**src/rtl/bcd_timer.sv**
```systemverilog
// bcd_timer: BCD hh:mm:ss timer. Counts down from a loaded preset to zero
// (mode 0) or up from zero to a loaded target (mode 1). Load/start/pause
// control, preset validation, one-cycle done pulse, sticky expired flag and
// optional auto-reload. The packed time word matches the 7-segment driver:
// {h10,h1,4'hF,m10,m1,4'hF,s10,s1}.
//
// Ports:
//   clk       system clock
//   rst_n     synchronous active-low reset
//   load      pulse: capture preset + mode, enter IDLE (rejected if invalid)
//   preset    packed BCD preset/target, separator nibbles ignored
//   mode      0 = count down, 1 = count up (sampled on load only)
//   start     pulse: begin or resume counting
//   pause     pulse: suspend counting
//   time_out  current count, separators forced to 4'hF
//   running   high while in RUN
//   done      one-cycle pulse on completion
//   expired   sticky completion flag (RELOAD=0)
//   load_err  one-cycle pulse when a load is rejected
//
// state    | meaning
// ---------+------------------------------------------------------------
// IDLE     | loaded (or reset), waiting for start
// RUN      | prescaler advancing, count updated on each tick
// PAUSE    | count and prescaler frozen, start resumes
// EXPIRED  | completion reached with RELOAD=0, only a load leaves it

module bcd_timer #(
   parameter int unsigned TICK_DIV = 100000000,
   parameter int unsigned HR_MAX   = 99,
   parameter bit          RELOAD   = 1'b0
) (
   input  logic        clk,
   input  logic        rst_n,
   input  logic        load,
   input  logic [31:0] preset,
   input  logic        mode,
   input  logic        start,
   input  logic        pause,
   output logic [31:0] time_out,
   output logic        running,
   output logic        done,
   output logic        expired,
   output logic        load_err
);

   localparam int unsigned PW = (TICK_DIV > 1) ? $clog2(TICK_DIV) : 1;
   localparam logic [PW-1:0] PRESC_TOP = PW'(TICK_DIV - 1);

   typedef enum logic [1:0] {
      ST_IDLE,
      ST_RUN,
      ST_PAUSE,
      ST_EXPIRED
   } state_t;

   state_t        state, state_nxt;
   // count/target hold six digits {h10,h1,m10,m1,s10,s1}
   logic [23:0]   count, count_nxt;
   logic [23:0]   target, target_nxt;
   logic          mode_lat, mode_lat_nxt;
   // prescaler is a down-counter; TICK_DIV-1 means "no RUN cycles elapsed yet"
   logic [PW-1:0] presc, presc_nxt;
   logic          reload_pend, reload_pend_nxt;
   logic          done_nxt, load_err_nxt;

   logic [23:0]   preset_digits;
   logic [23:0]   count_step;
   logic          preset_ok;
   logic          cur_terminal;
   logic          step_terminal;
   logic          tick;
   logic          unused_sep;

   function automatic logic [23:0] bcd_dec(input logic [23:0] t);
      logic [23:0] r;
      r = t;
      if (t[3:0] != 4'd0) r[3:0] = t[3:0] - 4'd1;
      else begin
         r[3:0] = 4'd9;
         if (t[7:4] != 4'd0) r[7:4] = t[7:4] - 4'd1;
         else begin
            r[7:4] = 4'd5;
            if (t[11:8] != 4'd0) r[11:8] = t[11:8] - 4'd1;
            else begin
               r[11:8] = 4'd9;
               if (t[15:12] != 4'd0) r[15:12] = t[15:12] - 4'd1;
               else begin
                  r[15:12] = 4'd5;
                  if (t[19:16] != 4'd0) r[19:16] = t[19:16] - 4'd1;
                  else begin
                     r[19:16] = 4'd9;
                     r[23:20] = t[23:20] - 4'd1;
                  end
               end
            end
         end
      end
      return r;
   endfunction

   // Hours never pass the target, so h10 needs no wrap.
   function automatic logic [23:0] bcd_inc(input logic [23:0] t);
      logic [23:0] r;
      r = t;
      if (t[3:0] != 4'd9) r[3:0] = t[3:0] + 4'd1;
      else begin
         r[3:0] = 4'd0;
         if (t[7:4] != 4'd5) r[7:4] = t[7:4] + 4'd1;
         else begin
            r[7:4] = 4'd0;
            if (t[11:8] != 4'd9) r[11:8] = t[11:8] + 4'd1;
            else begin
               r[11:8] = 4'd0;
               if (t[15:12] != 4'd5) r[15:12] = t[15:12] + 4'd1;
               else begin
                  r[15:12] = 4'd0;
                  if (t[19:16] != 4'd9) r[19:16] = t[19:16] + 4'd1;
                  else begin
                     r[19:16] = 4'd0;
                     r[23:20] = t[23:20] + 4'd1;
                  end
               end
            end
         end
      end
      return r;
   endfunction

   function automatic logic preset_valid(input logic [31:0] p);
      int unsigned hrs;
      logic        ok;
      hrs = 32'(p[31:28]) * 32'd10 + 32'(p[27:24]);
      ok  = (p[31:28] <= 4'd9) && (p[27:24] <= 4'd9) &&
            (p[19:16] <= 4'd5) && (p[15:12] <= 4'd9) &&
            (p[7:4]   <= 4'd5) && (p[3:0]   <= 4'd9) &&
            (hrs <= HR_MAX);
      return ok;
   endfunction

   assign unused_sep    = ^{preset[23:20], preset[11:8]};
   assign preset_digits = {preset[31:24], preset[19:12], preset[7:0]};
   assign preset_ok     = preset_valid(preset);

   assign tick          = (state == ST_RUN) && (presc == '0);
   assign count_step    = mode_lat ? bcd_inc(count) : bcd_dec(count);
   assign cur_terminal  = mode_lat ? (count == target) : (count == 24'd0);
   assign step_terminal = mode_lat ? (count_step == target) : (count_step == 24'd0);

   always_comb begin
      state_nxt       = state;
      count_nxt       = count;
      target_nxt      = target;
      mode_lat_nxt    = mode_lat;
      presc_nxt       = presc;
      reload_pend_nxt = reload_pend;
      done_nxt        = 1'b0;
      load_err_nxt    = 1'b0;

      // Counting happens first; control below may override it.
      if (state == ST_RUN) begin
         if (tick) begin
            presc_nxt = PRESC_TOP;
            if (reload_pend) begin
               // terminal value has been shown for a full second, restart
               count_nxt       = mode_lat ? 24'd0 : target;
               reload_pend_nxt = 1'b0;
            end else begin
               count_nxt = count_step;
               if (step_terminal) begin
                  done_nxt = 1'b1;
                  if (RELOAD) reload_pend_nxt = 1'b1;
                  else        state_nxt       = ST_EXPIRED;
               end
            end
         end else begin
            presc_nxt = presc - 1'b1;
         end
      end

      if (load) begin
         // A rejected load only flags the error; counting carries on.
         if (preset_ok) begin
            target_nxt      = preset_digits;
            count_nxt       = mode ? 24'd0 : preset_digits;
            mode_lat_nxt    = mode;
            presc_nxt       = PRESC_TOP;
            reload_pend_nxt = 1'b0;
            done_nxt        = 1'b0;
            state_nxt       = ST_IDLE;
         end else begin
            load_err_nxt = 1'b1;
         end
      end else if (pause && state == ST_RUN) begin
         // a completing tick on the same edge still wins into EXPIRED
         if (state_nxt == ST_RUN) state_nxt = ST_PAUSE;
      end else if (start) begin
         if (state == ST_IDLE && !cur_terminal) begin
            state_nxt = ST_RUN;
            presc_nxt = PRESC_TOP;
         end else if (state == ST_PAUSE && (!cur_terminal || reload_pend)) begin
            // paused while showing the terminal value before a reload
            state_nxt = ST_RUN;
         end
      end
   end

   always_ff @(posedge clk) begin
      if (!rst_n) begin
         state       <= ST_IDLE;
         count       <= 24'd0;
         target      <= 24'd0;
         mode_lat    <= 1'b0;
         presc       <= PRESC_TOP;
         reload_pend <= 1'b0;
         running     <= 1'b0;
         done        <= 1'b0;
         expired     <= 1'b0;
         load_err    <= 1'b0;
      end else begin
         state       <= state_nxt;
         count       <= count_nxt;
         target      <= target_nxt;
         mode_lat    <= mode_lat_nxt;
         presc       <= presc_nxt;
         reload_pend <= reload_pend_nxt;
         running     <= (state_nxt == ST_RUN);
         done        <= done_nxt;
         expired     <= (state_nxt == ST_EXPIRED);
         load_err    <= load_err_nxt;
      end
   end

   assign time_out = {count[23:16], 4'hF, count[15:8], 4'hF, count[7:0]};

endmodule

```
**config.mk**
```make
export PLATFORM = asap7
export DESIGN_NAME = bcd_timer
export DESIGN_NICKNAME = d
export VERILOG_FILES = /design/src/rtl/bcd_timer.sv
export SDC_FILE = /design/constraint.sdc
export NUM_CORES = 1
export LEC_CHECK = 0
export BUFFER_PORTS_ARGS = -buffer_cell BUFx2_ASAP7_75t_R
export CAP_MARGIN = 30
export CORE_UTILIZATION = 60
export CORNER = TC
export DETAILED_ROUTE_END_ITERATION = 7
export PLACE_DENSITY = 0.83
export SLEW_MARGIN = 20
export SYNTH_ARGS = -nofsm -noshare
export SYNTH_HDL_FRONTEND = slang
export SYNTH_SLANG_ARGS = --single-unit
```
**constraint.sdc**
```tcl
# times in ps, capacitances in fF
create_clock -name clk -period 535 [get_ports clk]
set_input_delay 0 -clock clk [delete_from_list [all_inputs] [get_ports clk]]
set_output_delay 0 -clock clk [all_outputs]
set_load 5 [all_outputs]
```
# Word-level counts from Yosys, hierarchy flattened
# Cells that the tools add are included.
[word_totals] ff_bits=83 inputBits=38 elab_cells=126 out_inout_bits=36
[classes] n_addsub=14 n_eq_ne=12 reduce_logical=23 n_lt_le_gt_ge=7 multipliers=1 n_mux=59
[op_table] cell="24-bit 2-to-1 mux" count=8
[op_table] cell="27-bit 2-to-1 mux" count=7
[op_table] cell="24-bit == test" count=2
[op_table] cell="24-bit logical NOT" count=2
[op_table] cell="4-bit 2-to-1 mux" count=12
[op_table] cell="20-bit 2-to-1 mux" count=2
[op_table] cell="16-bit 2-to-1 mux" count=2
[op_table] cell="27-bit logical NOT" count=1
[op_table] cell="27-bit by 1-bit subtractor with 27-bit output, second input constant" count=1
[op_table] cell="4-bit by 1-bit adder with 4-bit output, second input constant" count=6
[op_table] cell="12-bit 2-to-1 mux" count=2
[op_table] cell="4-bit by 1-bit subtractor with 4-bit output, second input constant" count=6
[op_table] cell="2-bit 2-to-1 mux" count=11
[op_table] cell="4-bit nonzero test" count=5
[op_table] cell="4-bit <= comparator, second input constant" count=4
[op_table] cell="8-bit 2-to-1 mux" count=2
[op_table] cell="1-bit 2-to-1 mux" count=13
[op_table] cell="4-bit inequality test, second input constant" count=3
[op_table] cell="1-bit logical AND" count=10
[op_table] cell="8-bit by 4-bit adder with 9-bit output" count=1
[op_table] cell="9-bit by 7-bit <= comparator with 1-bit output, second input constant" count=1
[op_table] cell="4-bit by 3-bit <= comparator with 1-bit output, second input constant" count=2
[op_table] cell="4-bit by 3-bit inequality test with 1-bit output, second input constant" count=2
[op_table] cell="4-bit by 3-bit multiplier with 7-bit output, second input constant" count=1
[op_table] cell="other kinds (6)" count=10

# Logic depth before layout (Yosys ltp)
# Gate-level depths: netlist (run 1).
[logic_depth] depth_word=19 depth_mapped=12 mapped_depth_nobuf=10

# Worst setup path after synthesis (run 1)
# No wires, ideal clock.
[synth_path] path_kind="reg2reg" from="register count[4]" to="register running" stages_incl_launch_ff=12 path_buffers=1 path_slack_ps=76.7 t_required_ps=514.9 period_less_slack_ps=458.3 arrival_ps=438.2 setup_ps=20.1 cell_sequence="DFFHQNx1 BUFx2 OR3x1 OR5x1 AO32x1 OR3x1 XNOR2x2 AND5x1 AND5x1 AND3x1 AO211x2 OA211x2"
[synth_via] elab_chain_len=16 word_cells_on_any_way=34 cone_classes="2 x add/sub; 5 x eq/ne; 20 x mux; 7 x reduce/logical"
[synth_lines] element="from (decl)" line_no="59" rtl="logic [23:0] count, count_nxt;"
[synth_lines] element="from (signal assigned)" line_no="222" rtl="count <= count_nxt;"
[synth_lines] element="4-bit by 1-bit subtractor with 4-bit output (tied with other cells)" line_no="81" rtl="if (t[7:4] != 4'd0) r[7:4] = t[7:4] - 4'd1;"
[synth_lines] element="4-bit 2-to-1 mux (tied with other cells)" line_no="81"
[synth_lines] element="20-bit 2-to-1 mux (on tied branches)" line_no="78, 106"
[synth_lines] element="24-bit 2-to-1 mux" line_no="146" rtl="assign count_step = mode_lat ? bcd_inc(count) : bcd_dec(count);"
[synth_lines] element="24-bit == test or 24-bit logical NOT (tied branches)" line_no="148" rtl="assign step_terminal = mode_lat ? (count_step == target) : (count_step == 24'd0);"
[synth_lines] element="1-bit 2-to-1 mux" line_no="148"
[synth_lines] element="2-bit 2-to-1 mux" line_no="170" rtl="if (step_terminal) begin"
[synth_lines] element="2-bit 2-to-1 mux" line_no="164" rtl="if (reload_pend) begin"
[synth_lines] element="2-bit 2-to-1 mux" line_no="162" rtl="if (tick) begin"
[synth_lines] element="2-bit 2-to-1 mux" line_no="161" rtl="if (state == ST_RUN) begin"
[synth_lines] element="2-bit 2-to-1 mux" line_no="201" rtl="end else if (state == ST_PAUSE && (!cur_terminal || reload_pend)) begin"
[synth_lines] element="2-bit 2-to-1 mux" line_no="198" rtl="if (state == ST_IDLE && !cur_terminal) begin"
[synth_lines] element="2-bit 2-to-1 mux" line_no="197" rtl="end else if (start) begin"
[synth_lines] element="2-bit 2-to-1 mux" line_no="194" rtl="end else if (pause && state == ST_RUN) begin"
[synth_lines] element="2-bit 2-to-1 mux *" line_no="181" rtl="if (load) begin"
[synth_lines] element="2-bit by 1-bit == test with 1-bit output *" line_no="227" rtl="running <= (state_nxt == ST_RUN);"
[synth_lines] element="to (signal assigned)" line_no="227"
[synth_lines] element="to (decl)" line_no="41" rtl="output logic running,"
# Every way passes the cells marked *; elsewhere a longest branch is shown, timed or not.
# A chain may end at the register's enable or synchronous reset.

# Worst setup path in the final report (run 1)
[layout_path] from="register count[0]" to="register running"
[layout_via] elab_chain_len=15 word_cells_on_any_way=32 cone_classes="2 x add/sub; 5 x eq/ne; 18 x mux; 7 x reduce/logical"
[layout_lines] element="4-bit by 1-bit subtractor with 4-bit output (tied with other cells)" line_no="78" rtl="if (t[3:0] != 4'd0) r[3:0] = t[3:0] - 4'd1;"
[layout_lines] element="4-bit 2-to-1 mux (tied with other cells)" line_no="78"
[layout_lines] element="24-bit 2-to-1 mux" line_no="146"
[layout_lines] element="24-bit == test or 24-bit logical NOT (tied branches)" line_no="148"
[layout_lines] element="1-bit 2-to-1 mux" line_no="148"
[layout_lines] element="2-bit 2-to-1 mux" line_no="170"
[layout_lines] element="2-bit 2-to-1 mux" line_no="164"
[layout_lines] element="2-bit 2-to-1 mux" line_no="162"
[layout_lines] element="2-bit 2-to-1 mux" line_no="161"
[layout_lines] element="2-bit 2-to-1 mux" line_no="201"
[layout_lines] element="2-bit 2-to-1 mux" line_no="198"
[layout_lines] element="2-bit 2-to-1 mux" line_no="197"
[layout_lines] element="2-bit 2-to-1 mux" line_no="194"
[layout_lines] element="2-bit 2-to-1 mux *" line_no="181"
[layout_lines] element="2-bit by 1-bit == test with 1-bit output *" line_no="227"
# Marks and branches as above.

==> impl_results.md, run 1 <==
* Status: finished clean
* Rel. slew slack at between 40% and 50%
* CTS buffer count at 9
* DR pass1 iterations at 4
* First-pass GRT wire length at 3.52 mm
* Ant. Diodes at 0
* Pin count of the biggest net entering global routing at 54
* Total gr overflow at 0
* XOR/XNOR Fraction of Synth Area at 13.3%
* HP Class: in -> reg
* Clk slew on worst S/H paths at between 30 and 40 ps
* Area growth syn-to-layout at 11.4%
* Area occupied by multi-input gates at 59.4 um^2
* Cell area after layout at 103 um^2
* RSZ-0062 raised after global routing: false
* Full die area at ~210 um^2
* WP data required at about 600 ps
* Post-route insts no fill at 915
* Cells after synthesis at 736
* H-Tree Depth at 3
* I/O pins at between 70 and 80
* Root Buffer: BUFx4
* Largest family of logic cells by synthesized area: simple AND/OR/NAND/NOR gates
* Rows at between 40 and 50
* Gr usage total at between 10% and 20%
* FF-to-FF End: running
* CTS tree: built
* CTS max path bufs at 2
* Avg Synthesized Cell Area at between 0.1 and 0.15 um^2
* ANT nets after route at 0
* Hpwl dp at approximately 1.7 mm
* Warnings from Yosys at 1
* Clk Latency, worst-skew pair at 69 ps
* Peak supply drop at between 1 and 1.5 mV
* Setup violators final at 0
* Synth top area cells: DFFHQNx1 26%, XNOR2x2 12%, OA211x2 6.4%
* Slowest stage cell, crit path: DFFHQNx1
* Fin crit share at between 90% and 100%
* Placed cells at between 800 and 900
* Maxcap violations at 0
* Final hold vios at 0
* CP Buf/Inv Count at 1
* Sequential area share after synthesis at between 20% and 30%
* Most frequent cell after synthesis: DFFHQNx1
* Post-CTS sizing at 0
* Chip Height at between 10 and 15 um
* Fraction of layout instances using a drive strength above 1 at between 40% and 50%
* Crit Path Category: reg -> reg
* Max Clk Rate at roughly 1.9 GHz
* DIE WIDTH at 14.4 um
* Fraction of registers with async set/reset at 0%
* Dpl cell area at 96.7 um^2
* Crit-path max cell delay at between 100 and 150 ps
* Core Footprint at roughly 150 um^2
* Reg2reg start: count[0]
* Post-CTS Setup Inserts at 0
* Cells along the critical path: AND4x2 -> AND4x1 -> AND5x1 -> AOI21x1 -> XNOR2x2 -> AND3x1 -> AND5x1 -> AND3x1 -> AO211x2 -> OA211x2 -> BUFx2
* Post-synthesis simple-gate area fraction at approximately 29%
* Crit path max fanout at 11
* Crit path to: running
* Leakage Power at around 0.11 uW
* Main synth FF type: DFFHQNx1
* Vias in the first global route at around 6900
* Compound-Gate Fraction of Synth Area at around 23%
* Register area at approximately 24 um^2
* Critical path depth at 11
* Final min period at around 520 ps
* Layout fillers at 774
* Vias after detailed routing at 7851
* Post-synth top cells: 83 x DFFHQNx1, 67 x XNOR2x2, 66 x INVx1, 51 x OA211x2, 46 x OR2x2
* Top cell family by delay on the critical path: simple AND/OR/NAND/NOR gates
* Final nets at approximately 860
* R2r setup slk at slightly above 10 ps
* DR WL/cell at ~2.5 um
* Worst Reg-to-Reg Cells at 11
* CP startpoint: count[0]
* Buffers on Ports at between 50 and 60
* Initial core utilization at 61.4%
* Yosys cell types at between 40 and 50
* Vias per cell at between 8 and 9
* Clock Sink Count at 83
* Final wirelength at between 2 and 2.5 mm
* Pwr per Cell Area at between 3000 and 4000 mW/mm^2
* Total negative slack at 0 ps
* Crit path launch type: flop
* Adder and majority cell fraction of the synthesized area at 0%
* Endpoint type of the worst setup path: flop
* Largest area contributor in the netlist: DFFHQNx1
* Top cell type's share of synthesized area at 26.2%
* Post-Syn Area at around 92 um^2
* Max-slew violations at 0
* Worst-Margin Slew at 190 ps
* Yosys reg bits at 83
* Arrival @ worst endpoint at roughly 580 ps
* Placer Congestion at roughly 0.60
* Clock skew at between 5 and 6 ps
* Iter 0 DRT Violations at between 200 and 250
* # DRC at 0
metrics by stage:
step	setup slack [ps]	util (%)	hold WS (ps)	power [uW]
after floorplan	76.7	-	10.4	252
after global placement	40.2	64.4	36.7	263
after detailed placement	35.7	64.4	36.5	264
after CTS	18.3	68.1	0.986	397
after global routing	5.67	68.4	0.0800	409
final	10.3	68.4	3.34	400
state kept, by name (all words and copies together) (netlist names), 2 cells and up:
register	count
count	24
target	24
presc	27
state	2
how the worst min path moves through the flow:
| stage | start | endpoint | slack, ps | cells past startpoint |
|---|---|---|---|---|
| floorplan | preset[15] | count[11] | 10 | 1 |
| CTS | preset[12] | target[8] | 1 | 4 |
| finish | preset[27] | target[19] | 3 | 5 |
| global route | preset[1] | target[1] | 0.08 | 4 |
| global placement | preset[15] | count[11] | 37 | 2 |
| detailed placement | preset[15] | count[11] | 36 | 2 |
what timing repair did:
item | CTS | global route
hold endpoints to repair | 44 | 8
hold buffers | 35 | 7
setup endpoints to repair | 0 | 0
layer usage:
layer	wire (um)	track usage, %
M3	1140	26.9
M2	752	29.5
M5	100	4.60
M6	0	0
M4	305	2.67
M7	0	0
tightest hold or removal path: cells and delay by family:
kind	cells	cell delay, ps
buf+inv	3	52
compound gates	1	19
simple gates	1	16
report_power, final:
part	leakage (uW)	internal (uW)	total [uW]	switching [uW]
clock network	0.00268	57.7	138	80.4
logic	0.0881	36.9	75.3	38.3
registers	0.0180	185	187	2.17
cell families after synthesis:
family,after synthesis
other,1
buffers and inverters,138
flip-flops,83
AO/OA/AOI/OAI,165
AND/OR/NAND/NOR,273
XOR/XNOR,76
area by class of cell:
| class | count | area share [%] |
|---|---|---|
| inverters | 80 | 3.69 |
| tie cells | 8 | 0.340 |
| repair buffers | 124 | 9.15 |
| clock buffers | 10 | 1.32 |
| clock inverters | 6 | 1.66 |
| flip-flops and latches | 83 | 23.5 |
| multi-input cells | 514 | 57.8 |
| well taps | 90 | 2.55 |
cells in the final DEF, fill, tap and decap left out, drive strengths merged, types with 6 or more instances in the layout:
| cell type | count |
|---|---|
| BUF | 134 |
| DFFHQN | 83 |
| INV | 81 |
| XNOR2 | 68 |
| OA211 | 51 |
| OR2 | 46 |
| AND4 | 42 |
| AND3 | 41 |
| AND2 | 27 |
| AND5 | 26 |
| OR3 | 25 |
| AO21 | 21 |
| NAND2 | 20 |
| OA21 | 19 |
| NOR2 | 16 |
| AOI21 | 15 |
| OR4 | 13 |
| AO32 | 11 |
| AO221 | 10 |
| AO222 | 10 |
| OR5 | 9 |
| TIEHI | 8 |
| XOR2 | 8 |
| AOI22 | 7 |
| NAND3 | 6 |
(Power assumes the default switching activity.)
==> run 2: changes to the inputs <==
--- a/config.mk
+++ b/config.mk
@@ -6,11 +6,11 @@
 export NUM_CORES = 1
 export LEC_CHECK = 0
 export BUFFER_PORTS_ARGS = -buffer_cell BUFx2_ASAP7_75t_R
-export CAP_MARGIN = 30
+export CORE_MARGIN = 2
 export CORE_UTILIZATION = 60
 export CORNER = TC
 export DETAILED_ROUTE_END_ITERATION = 7
-export PLACE_DENSITY = 0.83
+export PLACE_DENSITY = 0.86
 export SLEW_MARGIN = 20
 export SYNTH_ARGS = -nofsm -noshare
 export SYNTH_HDL_FRONTEND = slang
==> impl_results.md, run 2 (same netlist as run 1, synthesis figures left out) <==
* Placer Congestion at 0.601 (+0.62%)
* Crit path max fanout at 9 (-2)
* Max-slew violations at 0 (unchanged)
* Endpoint type of the worst setup path: flop
* Crit Path Category: reg -> reg
* Reg2reg start: count[0]
* Total gr overflow at 0 (unchanged)
* Root Buffer: BUFx4
* Largest registers: presc x27, count x24, target x24
* Core Footprint at 150 um^2 (-0.44%)
* Layout fillers at 734 (-5.2%)
* Commonest non-fill, non-tap cell in the layout: BUFx2
* Pin count of the biggest net entering global routing at 54 (unchanged)
* Hold EP: target[4]
* Vias in the first global route at 7016 (+1.2%)
* Hpwl dp at 1.72 mm (+2.2%)
* DIE WIDTH at 16.4 um (+14%)
* Setup violators final at 0 (unchanged)
* Clk Latency, worst-skew pair at 69 ps (about the same)
* ANT nets after route at 0 (unchanged)
* Chip Height at 16.4 um (+14%)
* I/O pins at 74 (unchanged)
* FF-to-FF End: running
* Clk slew on worst S/H paths at 29 ps (-2 ps)
* Final nets at 857 (-0.12%)
* Gr usage total at 10.3% (-2.8 points)
* Vias per cell at 8.46 (-1.4%)
* Total negative slack at 0 ps (unchanged)
* Fraction of layout instances using a drive strength above 1 at 47.9% (-0.063 points)
* Post-CTS Setup Inserts at 0 (unchanged)
* Worst-Margin Slew at 172 ps (-18.0 ps)
* Fin crit share at 98.8% (+0.72 points)
* Status: finished clean
* Initial core utilization at 61.7% (+0.27 points)
* WHS at 2.73 ps (-0.605 ps)
* Arrival @ worst endpoint at 586 ps (+3 ps)
* R2r setup slk at 6 ps (-4 ps)
* CTS buffer count at 9 (unchanged)
* CTS Hold Bufs at 36 (+2.9%)
* H-Tree Depth at 3 (unchanged)
* WP data required at 592 ps (about the same)
* Most flop-heavy register: presc
* Iter 0 DRT Violations at 257 (+24%)
* Hold path start: preset[4]
* Hold depth at 4 (-1)
* Clock skew at 6.14 ps (+0.309 ps)
* HP Class: in -> reg
* First-pass GRT wire length at 3.59 mm (+2.0%)
* Crit path launch type: flop
* Buffers on Ports at 57 (unchanged)
* Max Clk Rate at 1.89 GHz (-0.73%)
* Ant. Diodes at 0 (unchanged)
* Largest register FFs at 27 (unchanged)
* Final wirelength at 2.33 mm (+1.4%)
* Post-CTS sizing at 0 (unchanged)
* Final hold vios at 0 (unchanged)
* RSZ-0062 raised after global routing: false
* Commonest cells after routing, fill and taps aside: 100 x BUFx2, 83 x DFFHQNx1, 67 x XNOR2x2
* # DRC at 0 (unchanged)
* DR pass1 iterations at 4 (unchanged)
* Area growth syn-to-layout at 10.4%
* Maxcap violations at 0 (unchanged)
* Peak supply drop at 1.42 mV (-5.2%)
* Final min period at 529 ps (+3.84 ps)
* Leakage Power at 0.108 uW (-0.78%)
* DR WL/cell at 2.55 um (+1.5%)
* Pwr per Cell Area at 3750 mW/mm^2 (-3.7%)
* Worst Reg-to-Reg Cells at 12 (+1)
* Full die area at 269 um^2 (+30%)
* Rows at 45 (unchanged)
* Rel. slew slack at 46.3% (+5.6 points)
* CTS max path bufs at 2 (unchanged)
* CTS tree: built
* Vias after detailed routing at 7735 (-1.5%)
* Clock Sink Count at 83 (unchanged)
## run 2: cell types whose count changed in the layout (fill, tap and decap cells not counted), sizes merged
cell	before	now
INV	81	84
BUF	134	132
CKINVDC	5	3
## run 2: stage by stage
stage	total power (uW)	cell area, um^2	utilization (%)	setup slack [ps]	cells
2_1_floorplan	252	92.6	-	76.7	743
3_5_place_dp	263	96.5	64.5	37.0	855
4_1_cts	380	101	67.8	20.5	907
6_report	382	102	68.2	6.46	914
5_1_grt	391	102	68.2	2.65	914
3_3_place_gp	263	96.5	64.5	41.3	855
## run 2: routing by layer
metal | global-route usage, % | wire length (um) | vias up
M7 | 0.193 | 5 | -
M6 | 0 | 2 | 2
M5 | 3.09 | 104 | 6
M4 | 2.98 | 325 | 104
M3 | 21.4 | 1150 | 733
M2 | 22.3 | 742 | 4063
M1 | - | - | 2827
## run 2: how the worst max path moves through the flow
stage | to | depth (start not counted) | startpoint | slack (ps)
CTS | running | 11 | count[5] | 20
finish | running | 12 | count[0] | 6
global route | running | 12 | count[0] | 3
detailed placement | running | 11 | count[0] | 37
floorplan | running | 11 | count[4] | 77
global placement | running | 11 | count[0] | 41
## run 2: power by group
group	switching (uW)	leakage, uW	internal [uW]
logic	38.0	0.0878	36.8
registers	2.19	0.0180	185
clock network	80.5	0.00211	40.2
total	121	0.108	262
## run 2: worst max-delay path: stages (launching register included)
cell      delay (ps)
DFFHQNx1          79
BUFx3             42
INVx5             16
AND4x1            61
AND4x2            62
AO221x1           31
AND3x1            36
AND5x1            43
AND4x1            43
AO22x2            30
AO211x2           26
OA211x2           27
BUFx2             17
## run 2: layout make-up
class | instances | area (um^2) | area share [%]
Clock buffer | 9 | 0.919 | 0.901
Tap cell | 90 | 2.62 | 2.57
Timing Repair Buffer | 123 | 9.30 | 9.12
Clock inverter | 7 | 1.39 | 1.36
Sequential cell | 83 | 24.2 | 23.7
Inverter | 80 | 3.79 | 3.72
Multi-Input combinational cell | 514 | 59.4 | 58.2
Tie cell | 8 | 0.350 | 0.343
==> run 3: changes to the inputs <==
--- a/config.mk
+++ b/config.mk
@@ -10,6 +10,7 @@
 export CORE_UTILIZATION = 60
 export CORNER = TC
 export DETAILED_ROUTE_END_ITERATION = 7
+export MAX_ROUTING_LAYER = M5
 export PLACE_DENSITY = 0.86
 export SLEW_MARGIN = 20
 export SYNTH_ARGS = -nofsm -noshare
==> impl_results.md, run 3 (same netlist as run 1, synthesis figures left out) <==
* Crit path launch type: flop
* Status: finished clean
* Iter 0 DRT Violations at 292 (+14%)
* Max-slew violations at 0 (unchanged)
* Post-CTS Setup Inserts at 0 (unchanged)
* Largest register FFs at 27 (unchanged)
* Initial core utilization at 61.7% (unchanged)
* Max Clk Rate at 1.89 GHz (-0.27%)
* Clock skew at 5.73 ps (-0.415 ps)
* ANT nets after route at 0 (unchanged)
* Core Footprint at 150 um^2 (unchanged)
* Reg2reg start: count[0]
* Clk slew on worst S/H paths at 33 ps (+4 ps)
* CTS Hold Bufs at 36 (unchanged)
* Final nets at 855 (-0.23%)
* Chip Height at 16.4 um (unchanged)
* Maxcap violations at 0 (unchanged)
* Full die area at 269 um^2 (unchanged)
* Root Buffer: BUFx4
* Post-CTS sizing at 0 (unchanged)
* Arrival @ worst endpoint at 589 ps (+3 ps)
* Clk Latency, worst-skew pair at 70 ps (about the same)
* CP startpoint: count[0]
* DR pass1 iterations at 5 (+1)
* Crit Path Category: reg -> reg
* Core Util, Final at 68.4% (+0.23 points)
* H-Tree Depth at 3 (unchanged)
* Rel. slew slack at 43.6% (-2.7 points)
* Final wirelength at 2.37 mm (+1.9%)
* Buffers on Ports at 57 (unchanged)
* First-pass GRT wire length at 3.67 mm (+2.1%)
* Rows at 45 (unchanged)
* FF-to-FF End: running
* Largest registers: presc x27, count x24, target x24
* Vias per cell at 8.55 (+0.98%)
* CTS tree: built
* Most flop-heavy register: presc
* RSZ-0062 raised after global routing: false
* DIE WIDTH at 16.4 um (unchanged)
* CTS buffer count at 9 (unchanged)
* Fraction of layout instances using a drive strength above 1 at 47.8% (-0.13 points)
* Pin count of the biggest net entering global routing at 54 (unchanged)
* Endpoint type of the worst setup path: flop
* WP data required at 594 ps (+2 ps)
* Ant. Diodes at 0 (unchanged)
* Hpwl dp at 1.74 mm (+1.1%)
* Total negative slack at 0 ps (unchanged)
* CTS max path bufs at 2 (unchanged)
* Total gr overflow at 0 (unchanged)
* Leakage Power at 0.108 uW (about the same)
* Clock Sink Count at 83 (unchanged)
* Worst Reg-to-Reg Cells at 12 (unchanged)
* Setup violators final at 0 (unchanged)
* Commonest cells after routing, fill and taps aside: 98 x BUFx2, 83 x DFFHQNx1, 67 x XNOR2x2
* Crit path max fanout at 9 (unchanged)
* Worst-Margin Slew at 181 ps (+8.67 ps)
* Placer Congestion at 0.681 (+13%)
* Peak supply drop at 1.56 mV (+9.7%)
* Fin crit share at 99.1% (+0.26 points)
* Vias in the first global route at 7166 (+2.1%)
* # DRC at 0 (unchanged)
* Layout fillers at 740 (+0.82%)
* DR WL/cell at 2.60 um (+2.1%)
* HP Class: in -> reg
* Final hold vios at 0 (unchanged)
* R2r setup slk at 5 ps (about the same)
* Final min period at 530 ps (+1.41 ps)
* Vias after detailed routing at 7794 (+0.76%)
* Commonest non-fill, non-tap cell in the layout: BUFx2
* Gr usage total at 13.8% (+3.4 points)
* Area growth syn-to-layout at 10.8%
* Pwr per Cell Area at 3810 mW/mm^2 (+1.5%)
* Crit path to: running
* I/O pins at 74 (unchanged)
## run 3: changes by cell type in the layout (fill, tap and decap cells not counted), sizes merged
| cell | change |
|---|---|
| CKINVDC | +2 |
| INV | -2 |
| BUF | -2 |
## run 3: worst max-delay path, cell delays in order, from the launching register on
cell and delay [ps]:
DFFHQNx1 80, BUFx3 42, INVx5 16, AND4x1 63, AND4x2 63, AO221x1 31
AND3x1 35, AND5x1 43, AND4x1 42, AO22x2 29, AO211x2 26, OA211x2 27
BUFx2 17
## run 3: stage by stage
stage | instance area, um^2 | setup slack (ps) | std cells | power [uW] | hold slack (ps)
CTS | 102 | 16.0 | 907 | 387 | 0.400
floorplan | 92.6 | 76.7 | 743 | 252 | 10.4
finish | 102 | 5.05 | 912 | 390 | 1.71
global route | 102 | 0.469 | 912 | 397 | 0.239
detailed placement | 96.5 | 34.6 | 855 | 264 | 32.4
global placement | 96.5 | 41.1 | 855 | 263 | 32.3
## run 3: layout make-up
cell class              count  area, um^2  share of cell area (%)
clock buffers               9       0.919                   0.898
clock inverters             7        1.88                    1.84
tie cells                   8       0.350                   0.342
inverters                  80        3.79                    3.71
well taps                  90        2.62                    2.57
flip-flops and latches     83        24.2                    23.7
multi-input cells         514        59.4                    58.0
repair buffers            121        9.16                    8.95
## run 3: worst min-delay path by stage
stage	startpoint	slack, ps	end	cells past startpoint
floorplan	preset[15]	10	count[11]	1
global placement	preset[15]	32	count[11]	2
detailed placement	preset[15]	32	count[11]	2
CTS	preset[0]	0.4	target[0]	4
global route	preset[30]	0.2	target[22]	4
finish	preset[1]	2	count[1]	4
## run 3: where the power goes
part / switching (uW) / internal [uW]
clock: 85.6 / 42.0
sequential: 2.21 / 185
combinational: 38.3 / 36.6
## run 3: routing by layer
layer  vias up  routed length (um)  global-route usage [%]
M7           -                   0                       -
M6           0                   0                       -
M5           0                  96                    2.84
M4         108                 332                    3.08
M3         752                1200                    22.8
M2        4110                 742                    22.2
M1        2824                   -                       -
